<file path="src/rtl/btn_rate_ticker_if.sv">
// Button / rate-ticker signal bundle.
//   btn          raw pushbutton level (driven by the board side)
//   btn_pressed  one-cycle pulse per accepted press
//   rate_sel     current rate index 0..3
//   tick         one-cycle pulse at the selected rate
//   sq           square wave toggling on every tick
// master: the side that owns the button and consumes the timing outputs.
// slave:  the ticker itself.
interface btn_rate_ticker_if;
  logic       btn;
  logic       btn_pressed;
  logic [1:0] rate_sel;
  logic       tick;
  logic       sq;

  modport master (
    output btn,
    input  btn_pressed,
    input  rate_sel,
    input  tick,
    input  sq
  );

  modport slave (
    input  btn,
    output btn_pressed,
    output rate_sel,
    output tick,
    output sq
  );
endinterface

</file>
<file path="src/rtl/btn_rate_ticker.sv">
// Debounced pushbutton rate selector and tick generator for the LED stage.
// A raw button is synchronised and debounced; each clean press steps a 2-bit
// rate index. A divider produces a one-cycle tick every BASE_DIV >> rate_sel
// cycles and a square wave that toggles on every tick.
// Ports:
//   clk  system clock, all state on the rising edge
//   rst  asynchronous active-high reset
//   bus  slave side of btn_rate_ticker_if (btn in; btn_pressed, rate_sel,
//        tick, sq out, all registered)
module btn_rate_ticker #(
  parameter int BASE_DIV        = 50_000_000,
  parameter int DEBOUNCE_CYCLES = 1_000_000
) (
  input  logic               clk,
  input  logic               rst,
  btn_rate_ticker_if.slave   bus
);

  localparam int CNT_W  = $clog2(BASE_DIV);
  localparam int DCNT_W = $clog2(DEBOUNCE_CYCLES);
  localparam logic [DCNT_W-1:0] DCNT_TOP = DCNT_W'(DEBOUNCE_CYCLES - 1);

  // Divider terminal value for a given rate index; BASE_DIV being a multiple
  // of 8 keeps every shifted period an exact integer.
  function automatic logic [CNT_W-1:0] terminal_count(input logic [1:0] sel);
    return CNT_W'((BASE_DIV >> sel) - 1);
  endfunction

  logic              s1, s2;
  logic              db, db_d;
  logic [DCNT_W-1:0] dcnt;
  logic [CNT_W-1:0]  cnt;
  logic              btn_pressed;
  logic [1:0]        rate_sel;
  logic              tick;
  logic              sq;

  logic              press;
  logic [CNT_W-1:0]  term;

  assign press = db & ~db_d;
  assign term  = terminal_count(rate_sel);

  // Stage: two-flop synchroniser for the asynchronous button
  always_ff @(posedge clk or posedge rst) begin
    if (rst) begin
      s1 <= 1'b0;
      s2 <= 1'b0;
    end else begin
      s1 <= bus.btn;
      s2 <= s1;
    end
  end

  // Stage: debouncer; any return to the current level restarts the count
  always_ff @(posedge clk or posedge rst) begin
    if (rst) begin
      db   <= 1'b0;
      dcnt <= '0;
    end else if (s2 == db) begin
      dcnt <= '0;
    end else if (dcnt == DCNT_TOP) begin
      db   <= s2;
      dcnt <= '0;
    end else begin
      dcnt <= dcnt + 1'b1;
    end
  end

  // Stage: rising-edge detect on the debounced level, rate step
  always_ff @(posedge clk or posedge rst) begin
    if (rst) begin
      db_d        <= 1'b0;
      btn_pressed <= 1'b0;
      rate_sel    <= 2'd0;
    end else begin
      db_d        <= db;
      btn_pressed <= press;
      if (press) begin
        rate_sel <= rate_sel + 2'd1;
      end
    end
  end

  // Stage: divider; a rate change restarts the period and suppresses any
  // tick that would have coincided with it, leaving sq untouched
  always_ff @(posedge clk or posedge rst) begin
    if (rst) begin
      cnt  <= '0;
      tick <= 1'b0;
      sq   <= 1'b0;
    end else if (press) begin
      cnt  <= '0;
      tick <= 1'b0;
    end else if (cnt == term) begin
      cnt  <= '0;
      tick <= 1'b1;
      sq   <= ~sq;
    end else begin
      cnt  <= cnt + 1'b1;
      tick <= 1'b0;
    end
  end

  assign bus.btn_pressed = btn_pressed;
  assign bus.rate_sel    = rate_sel;
  assign bus.tick        = tick;
  assign bus.sq          = sq;

endmodule
</file>
<file path="src/flat_wrapper.sv">
// flat-port wrapper written by rule: the top's interface ports become plain ports
module btn_rate_ticker_flat 
#(
  parameter int BASE_DIV        = 50_000_000,
  parameter int DEBOUNCE_CYCLES = 1_000_000
)
  (clk, rst, bus_btn, bus_btn_pressed, bus_rate_sel, bus_tick, bus_sq);
  btn_rate_ticker_if bus_i ();
  input  logic clk;
  input  logic rst;
  input wire logic [$bits(bus_i.btn)-1:0] bus_btn;
  output wire logic [$bits(bus_i.btn_pressed)-1:0] bus_btn_pressed;
  output wire logic [$bits(bus_i.rate_sel)-1:0] bus_rate_sel;
  output wire logic [$bits(bus_i.tick)-1:0] bus_tick;
  output wire logic [$bits(bus_i.sq)-1:0] bus_sq;
  assign bus_i.btn = bus_btn;
  assign bus_btn_pressed = bus_i.btn_pressed;
  assign bus_rate_sel = bus_i.rate_sel;
  assign bus_tick = bus_i.tick;
  assign bus_sq = bus_i.sq;
  btn_rate_ticker #(.BASE_DIV(BASE_DIV), .DEBOUNCE_CYCLES(DEBOUNCE_CYCLES)) u_core (.clk(clk), .rst(rst), .bus(bus_i));
endmodule
</file>
<file path="config.mk">
export PLATFORM = asap7
export DESIGN_NAME = btn_rate_ticker_flat
export DESIGN_NICKNAME = d
export VERILOG_FILES = /design/src/rtl/btn_rate_ticker_if.sv /design/src/rtl/btn_rate_ticker.sv /design/src/flat_wrapper.sv
export SDC_FILE = /design/constraint.sdc
export NUM_CORES = 1
export LEC_CHECK = 0
export BUFFER_PORTS_ARGS = -buffer_cell BUFx2_ASAP7_75t_R
export CAP_MARGIN = 0
export CORE_ASPECT_RATIO = 1.2
export CORE_MARGIN = 0.5
export CORE_UTILIZATION = 55
export CORNER = TC
export DETAILED_ROUTE_END_ITERATION = 10
export GPL_ROUTABILITY_DRIVEN = 0
export PLACE_DENSITY_LB_ADDON = 0.25
export SYNTH_ARGS = -nofsm -noshare
export SYNTH_HDL_FRONTEND = slang
export SYNTH_SLANG_ARGS = --single-unit
</file>
<file path="constraint.sdc">
# times in ps, capacitances in fF
create_clock -name clk -period 310 [get_ports clk]
set_input_delay 31 -clock clk [delete_from_list [all_inputs] [get_ports clk]]
set_output_delay 31 -clock clk [all_outputs]
set_load 0.5 [all_outputs]
</file>
# After elaboration in Yosys (flattened, before gate mapping)

Index checks and enable logic that the tools add are counted.

Add/subtract/negate cells: 4
Multiply operators: 0
Divide/modulo/power cells: 0
$lt $le $gt $ge: 0
Equal/unequal tests: 3
Shift-type cells: 1
Mux-type cells: 6
Bitwise logic cells: 5
Reductions and logical operators: 2

Operators by type and width:

| operator              | count |
|---|---|
| $mux 26               | 2 |
| $mux 20               | 2 |
| $add 26x1->26 const B | 1 |
| $eq 26x26->1          | 1 |
| $shr 26x2->26 const A | 1 |
| $sub 26x2->26 const B | 1 |
| $add 20x1->20 const B | 1 |
| $eq 20x20->1 const B  | 1 |
| $not 1->1             | 4 |
| $reduce_and 2->1      | 2 |
| $add 2x1->2 const B   | 1 |
| $mux 1                | 2 |
| $and 1x1->1           | 1 |
| $eq 1x1->1            | 1 |

Register bits after elaboration: 55
Bits in latches: 0
Memory bits (writable): 0
Bits in read-only memories: 0
Input port bits: 3
Output and inout bits: 5
Memories: 0

# Depth between registers and ports, before layout

Depth in word-level cells: 5
Mapped depth: 7
Depth with buffers taken out: 5

# Worst setup path before layout

OpenSTA, ideal clock, no wires.

Path kind: reg2reg
From: register u_core.cnt[1]
To: register u_core.cnt[25]
Arrival: 321.2 ps
Path slack: -32.1 ps
Stages on the path, launching flop included: 7
Buffers on the path: 1
Cell sequence: DFFASRHQNx1 -> OR5x1 -> OR5x1 -> BUFx6f -> OR3x1 -> XOR2x2 -> AND3x1

Longest elaborated chain between the ends: 3
Elaborated cells on any way between the ends: 4
Classes of those cells: 1 x add/sub; 1 x eq/ne; 2 x mux

Ends and longest elaborated chain:

| item                                          | RTL line                                      | RTL |
|---|---|---|
| start, declared                               | btn_rate_ticker.sv:32                         | `logic [CNT_W-1:0] cnt;` |
| start signal, assigned                        | btn_rate_ticker.sv:100                        | `cnt <= cnt + 1'b1;` |
| $add 26x1->26 or $eq 26x26->1 (tied branches) | btn_rate_ticker.sv:100, btn_rate_ticker.sv:95 |  |
| $mux 26 *                                     | btn_rate_ticker.sv:95                         | `end else if (cnt == term) begin` |
| $mux 26 *                                     | btn_rate_ticker.sv:92                         | `end else if (press) begin` |

Every way passes the cells marked *; elsewhere a longest branch is shown, timed or not.
A chain may end at the register's enable or synchronous reset.

# Worst setup path in the final report

From: register u_core.cnt[4]
To: register u_core.cnt[16]

Same word-level chain as after synthesis.

==> results.cfg <==
[synth]
ys_seq_area_share_pct = 47.30
synthArstFlopShare_pct = 100.0
synthTopCellsByArea = DFFASRHQNx1 47%, AND3x1 6.2%, NAND2x1 4.6%
synth_common_cells = 55 x DFFASRHQNx1, 31 x AND3x1, 25 x INVx1
yosysTopAreaCellShare_pct = 47.30
post-synth-top-count-cell = DFFASRHQNx1
yosys_warnings = 1
netlist_area_um2 = 44.08
synthFlopType = DFFASRHQNx1
avgSynthCellArea_um2 = 0.1525
ys_seq_elements = 55
syn-instance-count = 289
synth_cell_types = 32
synth_top_area_cell = DFFASRHQNx1

[die]
num_rows = 36
die_x_um = 9.171
die-area_um2 = 99.09
io_pins = 8
die_h_um = 10.81
coreArea_um2 = 78.73
start_util_pct = 55.98

[cells_and_area]
utilization_pct = 67.96
area_growth_pct = 21.40
design_area_um2 = 53.51
final_nets = 399
drive_gt1_share_pct = 28.72
insertedDiodeCount = 0

[global_routing]
grt_use_total_pct = 10.30
grt.overflow.total = 0
grt_pass1_vias = 2924
grt_pass1_wl_um = 1310
grt_max_degree = 30

[route]
m3RoutedLength_um = 453
route.m4.wl_um = 49
firstDrtPassIters = 3
wl_um = 784
drt_iter0_drc = 106
drc = 0
vias = 3145
wl_m2_um = 271
vias_per_cell = 6.706
wire_per_inst_um = 1.672
antenna_left = 0

[cts]
cts.path.max_buffers = 2
cts_buffers = 5
worstSkewPairLatency_ps = 60
htreeDepth = 2
cts-root-buf = BUFx2
cts.sinks = 55
cts_tree = done
clkTransAtPathRegs_ps = 49

[sta]
slew_headroom_pct = 60.94
slew_viol_final = 0
rsz0062_at_grt = true
finalSetupViolations = 2
finalClockSkew_ps = 8.388
setup_ws_ps = -1.964
period_needed_ps = 312.0
period_share_pct = 100.6
finalHoldViolations = 0
fmax_ghz = 3.205
worst_pin_slew_ps = 125.0
hold_ws_ps = 7.596

[placed_design]
hpwl_um = 585.7
port_buffers = 7
dp_slack_ps = 2.297
dpl_cell_area_um2 = 51.86

[worst_setup_path]
critPathLaunchType = flop
critPathKind = flop to flop
worstPathMaxFanout = 9
crit_path_end_kind = flop
worst_ep_arrival_time_ps = 357
required_ps = 355

[pwr]
total_power_uw = 239.1
power_density_nw_per_um2 = 4468
total_leakage_power_uw = 0.04288
irDropWorstVdd_uv = 2057

[outcome]
violations = negative setup slack
status = complete, but fails checks

[run]
drv_cap = 0

[worst_hold_path]
hold_class = input port to async pin
[report_power, final]
| part | total (µW) | switching [µW] | internal, µW |
|---|---|---|---|
| Clock | 101 | 67.3 | 33.7 |
| Combinational | 17.3 | 12.4 | 4.88 |
| Sequential | 121 | 0.757 | 120 |
[cell families (layout without fill, tap and decap cells)]
kind of cell / after synthesis / count (layout) / synth area share, %
xor gates and xnor gates: 18 / 18 / 6.550
buffers and inverters: 38 / 92 / 4.962
DFF: 55 / 55 / 47.30
other: 1 / 55 / 0.09924
AOI/OAI and AO/OA: 32 / 32 / 9.527
and+or+nand+nor: 145 / 145 / 31.56
[worst max-delay path, stage by stage, from the launching register on]
cell         delay (ps)
DFFASRHQNx1          69
OR5x1                53
OR5x1                51
BUFx6f               28
OR3x1                39
XNOR2x2              33
AND3x1               24
[cell type report]
class	count	area [µm²]
clock buffer	6	0.5686
clock inverter	2	0.1750
fill	409	25.22
inverter	25	1.108
multi-input combinational	195	21.13
sequential	55	20.85
tap	72	2.100
tie	55	2.406
timing repair buffer	59	5.176
[worst paths after layout]
| path | startpoint | end | slack [ps] | depth (start not counted) |
|---|---|---|---|---|
| max | u_core.cnt[4] | u_core.cnt[16] | -2 | 6 |
| min | rst | u_core.cnt[2] | 8 | 3 |
| max reg2reg | u_core.cnt[4] | u_core.cnt[16] | -2 | 6 |
| min reg2reg | u_core.s1 | u_core.s2 | 45 | 1 |
| max in group asynchronous | rst | u_core.dcnt[16] | 213 | 4 |
| min in group clk | bus_btn | u_core.s1 | 15 | 4 |
[sequential cells by signal (all words and copies together) (netlist names)]
register and cells:
u_core.bus.btn_pressed 1, u_core.bus.rate_sel 2, u_core.bus.sq 1, u_core.bus.tick 1, u_core.cnt 26, u_core.db 1, u_core.db_d 1, u_core.dcnt 20
u_core.s1 1, u_core.s2 1
[metrics by stage]
step / setup TNS (ps) / cells
after floorplan: -152.2 / 343
after global placement: 0 / 450
after detailed placement: 0 / 450
after CTS: -4.224 / 464
after global routing: -53.07 / 469
final: -2.901 / 469
[layout by cell type, fill, tap and decap left out, drive strengths merged]
cell type   n
OAI22       1
NOR2        5
AO22        1
OA211       2
OR2         6
AND3       31
AO211       1
TIEHI      55
BUF        65
OA21        3
OR4        11
OR5        12
AO31        1
AND4       13
NAND3       1
DFFASRHQN  55
AO32        2
XNOR2       7
INV        27
OR3        23
OA31        2
NOR3        4
OAI21      13
AO21        3
XOR2       11
NAND2      23
AOI21       1
AND2       11
AND5        5
AOI211      2
[per-layer routing]
metal | up-vias | track usage (%) | share of wire [%]
M6 | 0 | 0 | 0
M2 | 1802 | 21.25 | 35
M1 | 1189 | - | -
M7 | - | 0 | 0
M4 | 7 | 1.461 | 6.3
M3 | 147 | 24.74 | 58
M5 | 0 | 2.208 | 1.1
[timing repair]
item                                    in CTS  in global routing
endpoints found under the setup margin       8                 16
pin swaps                                    0                  2
hold buffers                                 4                  0
setup buffers                                2                  5
gates resized for setup                      0                  0
endpoints found under the hold margin       29                  0
Power figures use the tool's default switching activity.
